### config.mk
export PLATFORM = asap7
export DESIGN_NAME = mux_rr_arbiter
export DESIGN_NICKNAME = d
export VERILOG_FILES = /design/src/rtl/mux_arb_pkg.sv /design/src/rtl/rr_prio_pick.sv /design/src/rtl/mux_rr_arbiter.sv
export SDC_FILE = /design/constraint.sdc
export NUM_CORES = 1
export LEC_CHECK = 0
export ABC_AREA = 0
export BUFFER_PORTS_ARGS = -buffer_cell BUFx2_ASAP7_75t_R
export CAP_MARGIN = 20
export CORE_ASPECT_RATIO = 0.9
export CORE_MARGIN = 1.2
export CORE_UTILIZATION = 58
export CORNER = WC
export DETAILED_ROUTE_END_ITERATION = 8
export PLACE_DENSITY_LB_ADDON = 0.15
export SETUP_SLACK_MARGIN = 2.0
export SYNTH_ARGS = -nofsm -noshare
export SYNTH_HDL_FRONTEND = slang
export SYNTH_SLANG_ARGS = --single-unit
### constraint.sdc
# times in ps, capacitances in fF
create_clock -name clk -period 1020 [get_ports clk]
set_clock_uncertainty 20 [all_clocks]
set_input_delay 204 -clock clk [delete_from_list [all_inputs] [get_ports clk]]
set_output_delay 204 -clock clk [all_outputs]
set_load 10 [all_outputs]
### src/rtl/mux_arb_pkg.sv
// rtl/mux_arb_pkg.sv - shared arbiter state encoding and rotate-priority helpers
package mux_arb_pkg;

    localparam int MAX_N = 64;
    localparam int IDX_W = 6;

    typedef enum logic [1:0] {
        ST_IDLE  = 2'd0,
        ST_GRANT = 2'd1,
        ST_TURN  = 2'd2
    } arb_state_e;

    typedef struct packed {
        logic             found;
        logic [IDX_W-1:0] idx;
    } pick_t;

    // One-hot vector with bit idx set; out-of-range indices give all zeros.
    function automatic logic [MAX_N-1:0] onehot(input int idx, input int n);
        logic [MAX_N-1:0] v;
        v = '0;
        if (idx >= 0 && idx < n && idx < MAX_N) begin
            v[idx[IDX_W-1:0]] = 1'b1;
        end
        return v;
    endfunction

    // First set request scanning ptr+1, ptr+2, ... modulo n.
    function automatic pick_t rr_pick(input logic [MAX_N-1:0] req, input int ptr, input int n);
        pick_t p;
        int    c;
        p.found = 1'b0;
        p.idx   = '0;
        for (int k = 1; k <= MAX_N; k++) begin
            if (k <= n && !p.found) begin
                c = (ptr + k) % n;
                if (req[c[IDX_W-1:0]]) begin
                    p.found = 1'b1;
                    p.idx   = c[IDX_W-1:0];
                end
            end
        end
        return p;
    endfunction

endpackage

### src/rtl/rr_prio_pick.sv
// rtl/rr_prio_pick.sv - combinational rotate-priority encoder (req, ptr -> found, idx)
module rr_prio_pick
    import mux_arb_pkg::*;
#(
    parameter  int N     = 8,
    localparam int SEL_W = $clog2(N)
) (
    input  logic [N-1:0]     req,
    input  logic [SEL_W-1:0] ptr,
    output logic             found,
    output logic [SEL_W-1:0] idx
);

    logic [MAX_N-1:0] req_ext;
    pick_t            p;
    logic             unused_idx_fold;

    // Widen the request vector to the helper width and pick the next requester after ptr.
    always_comb begin
        req_ext          = '0;
        req_ext[N-1:0]   = req;
        p                = rr_pick(req_ext, int'(ptr), N);
        found            = p.found;
        idx              = p.idx[SEL_W-1:0];
        unused_idx_fold  = ^p.idx;
    end

endmodule

### src/rtl/mux_rr_arbiter.sv
// rtl/mux_rr_arbiter.sv - round-robin arbiter driving a param_mux select (optional MUX_RR_ARB_HOLD_LIMIT_EN)
module mux_rr_arbiter
    import mux_arb_pkg::*;
#(
    parameter  int N        = 8,
    parameter  int MAX_HOLD = 4,
    localparam int SEL_W    = $clog2(N)
) (
    input  logic             clk,
    input  logic             rst_n,
    input  logic [N-1:0]     req,
    output logic [N-1:0]     gnt,
    output logic [SEL_W-1:0] sel,
    output logic             sel_valid,
    output logic             busy
);

    arb_state_e       state;
    logic [SEL_W-1:0] ptr;
    logic             pick_found;
    logic [SEL_W-1:0] pick_idx;
    logic [MAX_N-1:0] oh_wide;
    logic             unused_oh_fold;
    logic             drop_grant;

`ifdef MUX_RR_ARB_HOLD_LIMIT_EN
    localparam int CNT_W = $clog2(MAX_HOLD + 1);
    logic [CNT_W-1:0] hold_cnt;
`endif

    rr_prio_pick #(.N(N)) u_pick (
        .req   (req),
        .ptr   (ptr),
        .found (pick_found),
        .idx   (pick_idx)
    );

    // One-hot form of the candidate owner, loaded into gnt on a new grant.
    always_comb begin
        oh_wide        = onehot(int'(pick_idx), N);
        unused_oh_fold = ^oh_wide;
    end

    // The owner gives up the grant when it drops req, or when its hold budget is spent.
    always_comb begin
        drop_grant = ~req[sel];
`ifdef MUX_RR_ARB_HOLD_LIMIT_EN
        if (hold_cnt == CNT_W'(MAX_HOLD)) begin
            drop_grant = 1'b1;
        end
`endif
    end

    // IDLE arbitrates, GRANT holds the owner, TURN is a one-cycle gap before rearbitration.
    always_ff @(posedge clk or negedge rst_n) begin
        if (!rst_n) begin
            state     <= ST_IDLE;
            gnt       <= '0;
            sel       <= '0;
            sel_valid <= 1'b0;
            busy      <= 1'b0;
            ptr       <= SEL_W'(N - 1);
`ifdef MUX_RR_ARB_HOLD_LIMIT_EN
            hold_cnt  <= '0;
`endif
        end else begin
            case (state)
                ST_IDLE: begin
                    if (pick_found) begin
                        state     <= ST_GRANT;
                        gnt       <= oh_wide[N-1:0];
                        sel       <= pick_idx;
                        sel_valid <= 1'b1;
                        busy      <= 1'b1;
                        ptr       <= pick_idx;
`ifdef MUX_RR_ARB_HOLD_LIMIT_EN
                        hold_cnt  <= CNT_W'(1);
`endif
                    end
                end
                ST_GRANT: begin
                    if (drop_grant) begin
                        state     <= ST_TURN;
                        gnt       <= '0;
                        sel_valid <= 1'b0;
                    end
`ifdef MUX_RR_ARB_HOLD_LIMIT_EN
                    else if (hold_cnt != CNT_W'(MAX_HOLD)) begin
                        hold_cnt <= hold_cnt + 1'b1;
                    end
`endif
                end
                ST_TURN: begin
                    state <= ST_IDLE;
                    busy  <= 1'b0;
                end
                default: begin
                    state     <= ST_IDLE;
                    gnt       <= '0;
                    sel_valid <= 1'b0;
                    busy      <= 1'b0;
                end
            endcase
        end
    end

endmodule

==> flow_results.xml, run 1 <==
<?xml version="1.0" encoding="UTF-8"?>
<metrics>
  <group name="floorplanning">
    <metric name="die-width" unit="um">9.16</metric>
    <metric name="coreArea" unit="sq um">38.0</metric>
    <metric name="initial_utilization" unit="%">62.8</metric>
    <metric name="die-area" unit="sq um">77.7</metric>
    <metric name="std_cell_rows" unit="">21</metric>
    <metric name="die-height" unit="um">8.48</metric>
    <metric name="boundaryPins" unit="">23</metric>
  </group>
  <group name="drt">
    <metric name="routed_wire_length_per_instance" unit="um">1.74</metric>
    <metric name="num_vias" unit="">1930</metric>
    <metric name="postRouteWirelength" unit="um">464</metric>
    <metric name="m3_length" unit="um">218</metric>
    <metric name="routedLengthm2" unit="um">182</metric>
    <metric name="number_of_design_rule_violations_left_after_detail_routing" unit="">0</metric>
    <metric name="first_iter_violations" unit="">57</metric>
    <metric name="routed-wl-m4" unit="um">54</metric>
    <metric name="antenna_violating_nets_remaining" unit="">0</metric>
    <metric name="via_cell_ratio" unit="">7.23</metric>
    <metric name="drt_pass1_iterations" unit="">3</metric>
  </group>
  <group name="sta">
    <metric name="final-setup-viol-count" unit="">0</metric>
    <metric name="achievable-frequency" unit="MHz">1380</metric>
    <metric name="setup_tns" unit="ps">0</metric>
    <metric name="min_period_over_period" unit="%">71.2</metric>
    <metric name="slew_viol_final" unit="">0</metric>
    <metric name="worst_pin_slew" unit="ps">188</metric>
    <metric name="timing.final.crit_period" unit="ps">726</metric>
    <metric name="timing_hold_violations_final" unit="">0</metric>
    <metric name="worst_slew_margin_rel" unit="%">41.3</metric>
    <metric name="grt_setup_unrepaired" unit="">no</metric>
    <metric name="hold-worst-slack" unit="ps">79.1</metric>
  </group>
  <group name="yosys">
    <metric name="synth.top_cell.area_share" unit="%">28.6</metric>
    <metric name="postSynthRegisterBits" unit="">18</metric>
    <metric name="ys_warn_count" unit="">1</metric>
    <metric name="syn-cell-area" unit="sq um">23.8</metric>
    <metric name="synthesis.instances" unit="">198</metric>
    <metric name="yosysSeqAreaShare" unit="%">28.6</metric>
    <metric name="postSynth.asyncResetShare" unit="%">100</metric>
    <metric name="leading_cell_type_by_number_of_instances_after_synthesis" unit="">INVx1_ASAP7_75t_R</metric>
    <metric name="ys_types" unit="">30</metric>
    <metric name="main_area_contributors_after_synthesis" unit="">DFFASRHQNx1_ASAP7_75t_R, OA211x2_ASAP7_75t_R, NAND2x1_ASAP7_75t_R</metric>
    <metric name="synthDominantAreaCellType" unit="">DFFASRHQNx1_ASAP7_75t_R</metric>
    <metric name="postSynthAreaPerCell" unit="sq um">0.120</metric>
    <metric name="synth_top_cells_by_count" unit="">INVx1_ASAP7_75t_R, OA211x2_ASAP7_75t_R, NAND2x1_ASAP7_75t_R, DFFASRHQNx1_ASAP7_75t_R, OR3x1_ASAP7_75t_R</metric>
    <metric name="most_used_dff_post_synth" unit="">DFFASRHQNx1_ASAP7_75t_R</metric>
  </group>
  <group name="setup_path">
    <metric name="cell_repeated_most_along_the_worst_path" unit="">OA21x2_ASAP7_75t_R</metric>
    <metric name="slowest_delay" unit="ps">154</metric>
    <metric name="endpoint_kind" unit="">flip-flop</metric>
    <metric name="critical_path.cell_chain" unit="">INVx1 -&gt; OA211x2 -&gt; OR2x2 -&gt; OA21x2 -&gt; OR4x1 -&gt; OA21x2 -&gt; AO222x2 -&gt; AOI22x1 -&gt; AO32x1</metric>
    <metric name="worstPathRequired" unit="ps">1039</metric>
    <metric name="setup.worst_path.class" unit="">reg -&gt; reg</metric>
    <metric name="timing.critical_path.buf_inv" unit="">1</metric>
    <metric name="worst_ep_arrival_time" unit="ps">745</metric>
    <metric name="crit_path_top_delay_cell" unit="">DFFASRHQNx1_ASAP7_75t_R</metric>
    <metric name="timing.critical_path.from_type" unit="">flip-flop</metric>
    <metric name="timing.critical_path.max_delay_family" unit="">compound AO/OA/AOI/OAI gates</metric>
    <metric name="worst-path-max-fanout" unit="">14</metric>
  </group>
  <group name="placed_design">
    <metric name="dpl_cell_area" unit="sq um">26.1</metric>
    <metric name="placed_cells_incl_taps" unit="">264</metric>
    <metric name="routabilityCongestion" unit="">0.513</metric>
    <metric name="sum_of_net_half_perimeters_after_detailed_placement" unit="um">367</metric>
    <metric name="io_buffer_count" unit="">22</metric>
  </group>
  <group name="cts">
    <metric name="cts_num_sinks" unit="">18</metric>
    <metric name="postCtsSetupBuffers" unit="">0</metric>
    <metric name="clock_latency" unit="ps">66</metric>
    <metric name="cts_buffers" unit="">3</metric>
    <metric name="clock_tree.buffer_depth" unit="">2</metric>
    <metric name="clkSlewWorstSetupHoldPaths" unit="ps">45</metric>
    <metric name="ctsRootBufferMaster" unit="">BUFx2_ASAP7_75t_R</metric>
    <metric name="cts_hold_repair.buffers" unit="">0</metric>
    <metric name="cts_tree" unit="">built</metric>
    <metric name="htreeDepth" unit="">1</metric>
    <metric name="cts_resized" unit="">0</metric>
  </group>
  <group name="global_route">
    <metric name="grt_pass1_vias" unit="">1745</metric>
    <metric name="globalRoute.totalOverflow" unit="">0</metric>
    <metric name="global_route_wire_length_before_repair" unit="um">768</metric>
    <metric name="largest_net_degree_at_the_start_of_global_routing" unit="">33</metric>
    <metric name="grt_usage" unit="%">7.34</metric>
  </group>
  <group name="final_layout">
    <metric name="layout.nets" unit="">237</metric>
    <metric name="diodes_inserted" unit="">0</metric>
    <metric name="final_cell_count_no_fill" unit="">267</metric>
    <metric name="final_cell_area" unit="sq um">26.3</metric>
    <metric name="area_delta_synth_final" unit="%">10.3</metric>
    <metric name="post_route_cells_drive_above_1_share" unit="%">35.1</metric>
    <metric name="final.fill_count" unit="">236</metric>
  </group>
  <group name="power">
    <metric name="p_per_area" unit="nW/um^2">7550</metric>
    <metric name="max-vdd-ir-drop" unit="uV">2430</metric>
    <metric name="cell_leakage_power" unit="nW">238</metric>
  </group>
  <group name="run_status">
    <metric name="outcome" unit="">complete, no violations</metric>
  </group>
  <group name="worst_hold_path">
    <metric name="worst_hold_path_type" unit="">reg -&gt; reg</metric>
  </group>
  <group name="run">
    <metric name="maxCapViolations" unit="">0</metric>
  </group>
</metrics>
==> routing by layer <==
metal	vias to the layer above	part of all wire [%]	GRT usage [%]
M3	144	47	14.4
M5	0	1.9	1.14
M7	-	0	0
M1	737	-	-
M6	0	0	0
M4	18	12	2.35
M2	1031	39	17.6
==> worst paths after layout <==
kind	from	to	cells after the start	slack, ps
worst max-delay path	ptr[0]$_DFFE_PN1P_	gnt[3]$_DFFE_PN0P_	9	294
max in group asynchronous	rst_n	ptr[2]$_DFFE_PN1P_	1	783
worst min-delay path	gnt[4]$_DFFE_PN0P_	gnt[4]$_DFFE_PN0P_	2	79
min in group asynchronous	rst_n	gnt[5]$_DFFE_PN0P_	1	125
worst max register to register	ptr[0]$_DFFE_PN1P_	gnt[3]$_DFFE_PN0P_	9	294
worst min register to register	gnt[4]$_DFFE_PN0P_	gnt[4]$_DFFE_PN0P_	2	79
==> final cells by class <==
| class | count | area [sq um] | share of cell area [%] |
|---|---|---|---|
| Multi-Input combinational cell | 135 | 14.3 | 54.5 |
| Tap cell | 42 | 1.22 | 4.66 |
| Tie cell | 18 | 0.787 | 2.99 |
| Sequential cell | 18 | 6.82 | 25.9 |
| Inverter | 28 | 1.24 | 4.71 |
| Timing Repair Buffer | 23 | 1.68 | 6.37 |
| Clock buffer | 3 | 0.219 | 0.831 |
==> flip-flops by register name, indices dropped and copies added (netlist names) <==
signal     flops
gnt            8
ptr            3
sel            3
state          2
busy           1
sel_valid      1
==> worst reg2reg max path, stage by stage (launching register included) <==
cell and delay (ps):
DFFASRHQNx1_ASAP7_75t_R 154, INVx1_ASAP7_75t_R 86, OA211x2_ASAP7_75t_R 91, OR2x2_ASAP7_75t_R 41, OA21x2_ASAP7_75t_R 41, OR4x1_ASAP7_75t_R 60, OA21x2_ASAP7_75t_R 43, AO222x2_ASAP7_75t_R 70
AOI22x1_ASAP7_75t_R 44, AO32x1_ASAP7_75t_R 51
==> metrics by stage <==
stage / power (mW) / worst slack (ps) / util, %
CTS: 0.198 / 299 / 69.3
global route: 0.207 / 270 / 69.3
detailed placement: 0.191 / 293 / 68.7
global placement: 0.189 / 296 / 68.7
floorplan: 0.181 / 348 / -
finish: 0.199 / 294 / 69.3
==> cells in the final DEF (no fill, tap or decap), types with 3 or more instances in the layout <==
cell / netlist / final
OA21x2_ASAP7_75t_R: 8 / 8
TIEHIx1_ASAP7_75t_R: 1 / 18
NAND2x1_ASAP7_75t_R: 19 / 19
AO21x1_ASAP7_75t_R: 13 / 13
AOI21x1_ASAP7_75t_R: 3 / 3
DFFASRHQNx1_ASAP7_75t_R: 18 / 18
XNOR2x2_ASAP7_75t_R: 5 / 5
OR3x1_ASAP7_75t_R: 15 / 15
AND4x1_ASAP7_75t_R: 4 / 4
AND2x2_ASAP7_75t_R: 8 / 8
AO32x1_ASAP7_75t_R: 9 / 9
AND3x1_ASAP7_75t_R: 4 / 4
BUFx2_ASAP7_75t_R: 8 / 26
OR2x2_ASAP7_75t_R: 3 / 3
INVx1_ASAP7_75t_R: 27 / 27
OA211x2_ASAP7_75t_R: 21 / 21
NOR2x1_ASAP7_75t_R: 5 / 5
NOR3x1_ASAP7_75t_R: 3 / 3
==> power by group <==
part | internal, mW | switching [mW]
Combinational | 0.0726 | 0.0884
Sequential | 0.0233 | 0.00708
Clock | 0.00238 | 0.00467
Total | 0.0983 | 0.100
==> logic make-up after synthesis <==
group / count (synthesis) / share of synthesized area [%]
AO/OA/AOI/OAI: 62 / 29.6
XOR/XNOR: 7 / 4.71
buffers and inverters: 44 / 11.1
flip-flops: 18 / 28.6
other: 1 / 0.183
AND/OR/NAND/NOR: 66 / 25.8
No activity file was read; power rests on OpenSTA's default activity.
==> inputs of run 2 (changes only) <==
--- a/config.mk
+++ b/config.mk
@@ -10,7 +10,7 @@
 export CAP_MARGIN = 20
 export CORE_ASPECT_RATIO = 0.9
 export CORE_MARGIN = 1.2
-export CORE_UTILIZATION = 58
+export CORE_UTILIZATION = 53
 export CORNER = WC
 export DETAILED_ROUTE_END_ITERATION = 8
 export PLACE_DENSITY_LB_ADDON = 0.15
==> constraint.sdc (replaced) <==
# times in ps, capacitances in fF
create_clock -name clk -period 660 [get_ports clk]
set_clock_uncertainty 20 [all_clocks]
set_input_delay 132 -clock clk [delete_from_list [all_inputs] [get_ports clk]]
set_output_delay 132 -clock clk [all_outputs]
set_load 10 [all_outputs]
==> flow_results.xml, run 2 (synthesized netlist as in run 1, its figures left out) <==
<?xml version="1.0" encoding="UTF-8"?>
<metrics>
  <group name="global_route">
    <metric name="globalRoute.totalOverflow" unit="">0</metric>
    <metric name="largest_net_degree_at_the_start_of_global_routing" unit="">26</metric>
    <metric name="grt_pass1_vias" unit="">1818</metric>
    <metric name="global_route_wire_length_before_repair" unit="um">812</metric>
    <metric name="grt_usage" unit="%">7.34</metric>
  </group>
  <group name="power">
    <metric name="p_per_area" unit="nW/um^2">11800</metric>
    <metric name="max-vdd-ir-drop" unit="uV">4120</metric>
    <metric name="cell_leakage_power" unit="nW">267</metric>
    <metric name="power" unit="uW">334</metric>
  </group>
  <group name="cts">
    <metric name="cts_hold_repair.buffers" unit="">0</metric>
    <metric name="cts_num_sinks" unit="">18</metric>
    <metric name="cts_buffers" unit="">3</metric>
    <metric name="clock_latency" unit="ps">65</metric>
    <metric name="clkSlewWorstSetupHoldPaths" unit="ps">46</metric>
    <metric name="cts_tree" unit="">built</metric>
    <metric name="ctsRootBufferMaster" unit="">BUFx2_ASAP7_75t_R</metric>
    <metric name="clock_tree.buffer_depth" unit="">2</metric>
    <metric name="htreeDepth" unit="">1</metric>
  </group>
  <group name="setup_path">
    <metric name="slowest_delay" unit="ps">113</metric>
    <metric name="timing.critical_path.buf_inv" unit="">1</metric>
    <metric name="setup.worst_path.class" unit="">reg -&gt; reg</metric>
    <metric name="worst_ep_arrival_time" unit="ps">658</metric>
    <metric name="r2r_cells" unit="">10</metric>
    <metric name="r2r-start" unit="">ptr[1]$_DFFE_PN1P_</metric>
    <metric name="worstPathRequired" unit="ps">680</metric>
    <metric name="endpoint_kind" unit="">flip-flop</metric>
    <metric name="number_of_logic_stages_on_the_critical_path_including_buffering" unit="">10</metric>
    <metric name="critical_path.cell_chain" unit="">BUFx6f -&gt; NAND2x1 -&gt; OA211x2 -&gt; OR2x2 -&gt; OA21x2 -&gt; OR4x1 -&gt; OA21x2 -&gt; AO222x2 -&gt; AOI22x1 -&gt; AO32x1</metric>
    <metric name="worst-path-max-fanout" unit="">13</metric>
    <metric name="reg2reg_to" unit="">gnt[3]$_DFFE_PN0P_</metric>
    <metric name="timing.critical_path.from_type" unit="">flip-flop</metric>
    <metric name="crit_path_top_delay_cell" unit="">DFFASRHQNx1_ASAP7_75t_R</metric>
    <metric name="timing.critical_path.max_delay_family" unit="">compound AO/OA/AOI/OAI gates</metric>
    <metric name="cell_repeated_most_along_the_worst_path" unit="">OA21x2_ASAP7_75t_R</metric>
    <metric name="timing.reg2reg.setup_slack" unit="ps">22</metric>
  </group>
  <group name="floorplanning">
    <metric name="die-area" unit="sq um">83.0</metric>
    <metric name="coreArea" unit="sq um">43.6</metric>
    <metric name="die-width" unit="um">9.47</metric>
    <metric name="die-height" unit="um">8.76</metric>
    <metric name="std_cell_rows" unit="">23</metric>
    <metric name="boundaryPins" unit="">23</metric>
    <metric name="initial_utilization" unit="%">54.7</metric>
  </group>
  <group name="drt">
    <metric name="routed_wire_length_per_instance" unit="um">1.70</metric>
    <metric name="antenna_violating_nets_remaining" unit="">0</metric>
    <metric name="routedLengthm2" unit="um">180</metric>
    <metric name="num_vias" unit="">2037</metric>
    <metric name="number_of_design_rule_violations_left_after_detail_routing" unit="">0</metric>
    <metric name="routed-wl-m4" unit="um">57</metric>
    <metric name="first_iter_violations" unit="">50</metric>
    <metric name="via_cell_ratio" unit="">6.98</metric>
    <metric name="drt_pass1_iterations" unit="">4</metric>
    <metric name="postRouteWirelength" unit="um">495</metric>
    <metric name="m3_length" unit="um">247</metric>
  </group>
  <group name="sta">
    <metric name="final-setup-viol-count" unit="">0</metric>
    <metric name="min_period_over_period" unit="%">96.7</metric>
    <metric name="setup_tns" unit="ps">0</metric>
    <metric name="slew_viol_final" unit="">0</metric>
    <metric name="timing_hold_violations_final" unit="">0</metric>
    <metric name="worst_pin_slew" unit="ps">130</metric>
    <metric name="worst_slew_margin_rel" unit="%">59.4</metric>
    <metric name="grt_setup_unrepaired" unit="">yes</metric>
    <metric name="achievable-frequency" unit="MHz">1570</metric>
    <metric name="timing.final.crit_period" unit="ps">638</metric>
  </group>
  <group name="worst_hold_path">
    <metric name="worst_hold_path_type" unit="">in -&gt; async</metric>
  </group>
  <group name="final_layout">
    <metric name="register_area" unit="sq um">6.82</metric>
    <metric name="postLayoutCoreUtil" unit="%">64.8</metric>
    <metric name="multiInputGateArea" unit="sq um">14.5</metric>
    <metric name="leading_cell_types_in_the_layout_fill_and_taps_excluded" unit="">BUFx2_ASAP7_75t_R, INVx1_ASAP7_75t_R, OA211x2_ASAP7_75t_R</metric>
    <metric name="post_route_cells_drive_above_1_share" unit="%">41.5</metric>
    <metric name="largest_registers" unit="">gnt (8), ptr (3), sel (3)</metric>
    <metric name="final.fill_count" unit="">259</metric>
    <metric name="area_delta_synth_final" unit="%">18.5</metric>
    <metric name="layout.nets" unit="">258</metric>
    <metric name="diodes_inserted" unit="">0</metric>
    <metric name="largest-register" unit="">gnt</metric>
    <metric name="max_ffs_per_register" unit="">8</metric>
    <metric name="layout.cells.most_common" unit="">BUFx2_ASAP7_75t_R</metric>
  </group>
  <group name="placed_design">
    <metric name="io_buffer_count" unit="">22</metric>
    <metric name="routabilityCongestion" unit="">0.511</metric>
    <metric name="sum_of_net_half_perimeters_after_detailed_placement" unit="um">397</metric>
  </group>
  <group name="run_status">
    <metric name="outcome" unit="">complete, no violations</metric>
  </group>
  <group name="run">
    <metric name="maxCapViolations" unit="">0</metric>
  </group>
</metrics>
[run 2: cell types whose count changed in the layout (fill, tap and decap cells not counted), sizes merged]
| cell | change |
|---|---|
| BUF | +21 |
[run 2: worst register-to-register path, delay by kind of cell, from the launching register on]
kind / cells / stage delay [ps]
AO/OA/AOI/OAI: 6 / 310
flip-flops: 1 / 113
AND/OR/NAND/NOR: 3 / 122
buffers and inverters: 1 / 48
[run 2: final cells by class]
cell class                      instances  area share, %
Clock buffer                            3          0.774
Inverter                               28           4.44
Tap cell                               46           4.75
Timing Repair Buffer                   44           11.8
Sequential cell                        18           24.1
Tie cell                               18           2.79
Multi-Input combinational cell        135           51.3
[run 2: repair_timing]
action / 4_1_cts / 5_1_grt
resized for setup: 0 / 5
endpoints found under the hold margin: 0 / 0
pin swaps: 0 / 6
setup endpoints to repair: 2 / 7
setup buffers: 2 / 3
cloned: 0 / 1
[run 2: worst max path at each step]
| stage | end | startpoint |
|---|---|---|
| after global routing | gnt[3]$_DFFE_PN0P_ | ptr[1]$_DFFE_PN1P_ |
| after detailed placement | gnt[3]$_DFFE_PN0P_ | ptr[1]$_DFFE_PN1P_ |
| after global placement | gnt[3]$_DFFE_PN0P_ | ptr[1]$_DFFE_PN1P_ |
| after floorplan | gnt[2]$_DFFE_PN0P_ | ptr[1]$_DFFE_PN1P_ |
| final | gnt[3]$_DFFE_PN0P_ | ptr[1]$_DFFE_PN1P_ |
| after CTS | gnt[3]$_DFFE_PN0P_ | ptr[0]$_DFFE_PN1P_ |
[run 2: power breakdown]
part,switching [mW],internal [mW],leakage [nW]
clock network,0.00730,0.00368,2.83
logic,0.148,0.130,226
registers,0.00790,0.0360,38.2
[run 2: through the flow]
stage	hold WS (ps)	setup WS, ps	cell area [sq um]	cells
floorplan	69.2	29.2	24.6	215
global placement	79.7	16.2	27.4	283
detailed placement	80.5	7.15	27.4	283
CTS	55.2	10.7	27.7	288
global route	53.9	0.337	28.3	292
finish	53.0	21.8	28.3	292
[run 2: per-layer routing]
| metal | vias to the layer above | part of all wire [%] | track usage (%) |
|---|---|---|---|
| M5 | 0 | 1.8 | 1.18 |
| M6 | 0 | 0 | 0 |
| M3 | 148 | 50 | 15.0 |
| M2 | 1096 | 36 | 17.3 |
| M4 | 14 | 12 | 2.04 |
| M7 | - | 0 | 0 |
| M1 | 779 | - | - |
==> inputs of run 3 (changes only) <==
--- a/config.mk
+++ b/config.mk
@@ -8,7 +8,6 @@
 export ABC_AREA = 0
 export BUFFER_PORTS_ARGS = -buffer_cell BUFx2_ASAP7_75t_R
 export CAP_MARGIN = 20
-export CORE_ASPECT_RATIO = 0.9
 export CORE_MARGIN = 1.2
 export CORE_UTILIZATION = 53
 export CORNER = WC
==> flow_results.xml, run 3 (synthesized netlist as in run 1, its figures left out) <==
<?xml version="1.0" encoding="UTF-8"?>
<metrics>
  <group name="setup_path">
    <metric name="slowest_delay" unit="ps">107</metric>
    <metric name="timing.critical_path.max_delay_family" unit="">simple AND/OR/NAND/NOR gates</metric>
    <metric name="setup.worst_path.class" unit="">reg -&gt; reg</metric>
    <metric name="timing.critical_path.from_type" unit="">flip-flop</metric>
    <metric name="worstPathRequired" unit="ps">679</metric>
    <metric name="endpoint_kind" unit="">flip-flop</metric>
    <metric name="timing.reg2reg.setup_slack" unit="ps">19</metric>
    <metric name="timing.critical_path.buf_inv" unit="">2</metric>
    <metric name="critical_path.cell_chain" unit="">BUFx6f -&gt; BUFx12f -&gt; NAND2x1 -&gt; OA211x2 -&gt; OR3x1 -&gt; AND4x2 -&gt; AND3x4 -&gt; AO21x1 -&gt; AO221x1 -&gt; AND3x1 -&gt; AO32x1</metric>
    <metric name="worst-path-max-fanout" unit="">15</metric>
    <metric name="worst_ep_arrival_time" unit="ps">660</metric>
    <metric name="crit_path_top_delay_cell" unit="">DFFASRHQNx1_ASAP7_75t_R</metric>
  </group>
  <group name="final_layout">
    <metric name="post_route_cells_drive_above_1_share" unit="%">40.4</metric>
    <metric name="diodes_inserted" unit="">0</metric>
    <metric name="layout.nets" unit="">252</metric>
    <metric name="max_ffs_per_register" unit="">8</metric>
    <metric name="largest_registers" unit="">gnt (8), ptr (3), sel (3)</metric>
    <metric name="layout.cells.most_common" unit="">BUFx2_ASAP7_75t_R</metric>
    <metric name="largest-register" unit="">gnt</metric>
    <metric name="area_delta_synth_final" unit="%">17.7</metric>
    <metric name="final.fill_count" unit="">258</metric>
    <metric name="leading_cell_types_in_the_layout_fill_and_taps_excluded" unit="">BUFx2_ASAP7_75t_R, INVx1_ASAP7_75t_R, OA211x2_ASAP7_75t_R</metric>
  </group>
  <group name="placed_design">
    <metric name="io_buffer_count" unit="">22</metric>
    <metric name="sum_of_net_half_perimeters_after_detailed_placement" unit="um">414</metric>
    <metric name="routabilityCongestion" unit="">0.503</metric>
    <metric name="preCtsSetupSlack" unit="ps">7.72</metric>
  </group>
  <group name="global_route">
    <metric name="largest_net_degree_at_the_start_of_global_routing" unit="">19</metric>
    <metric name="grt_pass1_vias" unit="">1856</metric>
    <metric name="globalRoute.totalOverflow" unit="">0</metric>
    <metric name="global_route_wire_length_before_repair" unit="um">828</metric>
    <metric name="grt_usage" unit="%">7.93</metric>
  </group>
  <group name="power">
    <metric name="power_switching" unit="uW">165</metric>
    <metric name="share_seq_of_total_power" unit="%">13.0</metric>
    <metric name="cell_internal_pwr" unit="uW">169</metric>
    <metric name="max-vdd-ir-drop" unit="uV">2480</metric>
    <metric name="cell_leakage_power" unit="nW">265</metric>
    <metric name="power.clock.fraction" unit="%">3.3</metric>
    <metric name="switching_share" unit="%">49.4</metric>
    <metric name="p_per_area" unit="nW/um^2">11900</metric>
    <metric name="share_of_total_power_in_combinational_logic" unit="%">83.7</metric>
    <metric name="power" unit="uW">334</metric>
  </group>
  <group name="floorplanning">
    <metric name="initial_utilization" unit="%">55.4</metric>
    <metric name="std_cell_rows" unit="">24</metric>
    <metric name="die-area" unit="sq um">82.9</metric>
    <metric name="coreArea" unit="sq um">43.0</metric>
    <metric name="die-width" unit="um">9.11</metric>
    <metric name="boundaryPins" unit="">23</metric>
    <metric name="die-height" unit="um">9.11</metric>
  </group>
  <group name="sta">
    <metric name="setup_tns" unit="ps">0</metric>
    <metric name="worst_pin_slew" unit="ps">132</metric>
    <metric name="hold-worst-slack" unit="ps">55.5</metric>
    <metric name="slew_viol_final" unit="">0</metric>
    <metric name="timing.final.crit_period" unit="ps">641</metric>
    <metric name="worst_slew_margin_rel" unit="%">58.7</metric>
    <metric name="grt_setup_unrepaired" unit="">no</metric>
    <metric name="setup_slack" unit="ps">18.6</metric>
    <metric name="timing_hold_violations_final" unit="">0</metric>
    <metric name="final-setup-viol-count" unit="">0</metric>
    <metric name="min_period_over_period" unit="%">97.2</metric>
    <metric name="achievable-frequency" unit="MHz">1560</metric>
  </group>
  <group name="cts">
    <metric name="clock_tree.buffer_depth" unit="">2</metric>
    <metric name="clock_latency" unit="ps">66</metric>
    <metric name="cts_buffers" unit="">3</metric>
    <metric name="cts_hold_repair.buffers" unit="">0</metric>
    <metric name="cts_tree" unit="">built</metric>
    <metric name="clkSlewWorstSetupHoldPaths" unit="ps">46</metric>
    <metric name="ctsRootBufferMaster" unit="">BUFx2_ASAP7_75t_R</metric>
    <metric name="htreeDepth" unit="">1</metric>
    <metric name="cts_num_sinks" unit="">18</metric>
  </group>
  <group name="drt">
    <metric name="first_iter_violations" unit="">55</metric>
    <metric name="via_cell_ratio" unit="">7.13</metric>
    <metric name="antenna_violating_nets_remaining" unit="">0</metric>
    <metric name="number_of_design_rule_violations_left_after_detail_routing" unit="">0</metric>
    <metric name="drt_pass1_iterations" unit="">3</metric>
    <metric name="routed_wire_length_per_instance" unit="um">1.81</metric>
    <metric name="num_vias" unit="">2053</metric>
    <metric name="postRouteWirelength" unit="um">520</metric>
    <metric name="top_layer_used" unit="">M5</metric>
    <metric name="routed-wl-m4" unit="um">51</metric>
    <metric name="routedLengthm2" unit="um">174</metric>
    <metric name="m3_length" unit="um">282</metric>
  </group>
  <group name="worst_hold_path">
    <metric name="worst_hold_path_type" unit="">in -&gt; async</metric>
  </group>
  <group name="run_status">
    <metric name="outcome" unit="">complete, no violations</metric>
  </group>
  <group name="run">
    <metric name="maxCapViolations" unit="">0</metric>
  </group>
</metrics>
run 3: through the flow:
step	util [%]	cell area, sq um	cells
floorplan	-	24.6	215
global placement	62.9	27.1	279
detailed placement	62.9	27.1	279
CTS	63.6	27.4	282
global route	65.2	28.1	288
finish	65.2	28.1	288
run 3: timing repair:
item,in CTS,in global routing
setup buffers,0,5
gates cloned,0,1
resized for setup,1,5
pin swaps,0,12
setup endpoints to repair,3,12
run 3: power by group through the flow:
stage	clock, mW	sequential (mW)	combinational (mW)
after floorplan	0	0.0424	0.237
after global placement	0	0.0444	0.260
after detailed placement	0	0.0444	0.263
after CTS	0.0111	0.0437	0.266
after global routing	0.0118	0.0440	0.291
final	0.0109	0.0434	0.280
run 3: cell type report:
class | count | area [sq um] | area share [%]
Clock buffer | 3 | 0.219 | 0.779
Inverter | 28 | 1.25 | 4.47
Multi-Input combinational cell | 135 | 14.5 | 51.7
Sequential cell | 18 | 6.82 | 24.3
Tap cell | 48 | 1.40 | 4.99
Tie cell | 18 | 0.787 | 2.81
Timing Repair Buffer | 38 | 3.08 | 11.0
run 3: final timing paths:
check,start,end,depth (start not counted)
setup / recovery,ptr[1]$_DFFE_PN1P_,gnt[5]$_DFFE_PN0P_,11
hold / removal,rst_n,gnt[2]$_DFFE_PN0P_,1
setup reg to reg,ptr[1]$_DFFE_PN1P_,gnt[5]$_DFFE_PN0P_,11
hold reg to reg,gnt[4]$_DFFE_PN0P_,gnt[4]$_DFFE_PN0P_,2
max in group asynchronous,rst_n,ptr[1]$_DFFE_PN1P_,1
min in group clk,gnt[4]$_DFFE_PN0P_,gnt[4]$_DFFE_PN0P_,2
run 3: layer usage:
| metal | vias up | track usage (%) |
|---|---|---|
| M1 | 767 | - |
| M2 | 1113 | 16.1 |
| M3 | 153 | 18.2 |
| M4 | 20 | 1.94 |
| M5 | 0 | 1.65 |
| M6 | 0 | 0 |
| M7 | - | 0 |
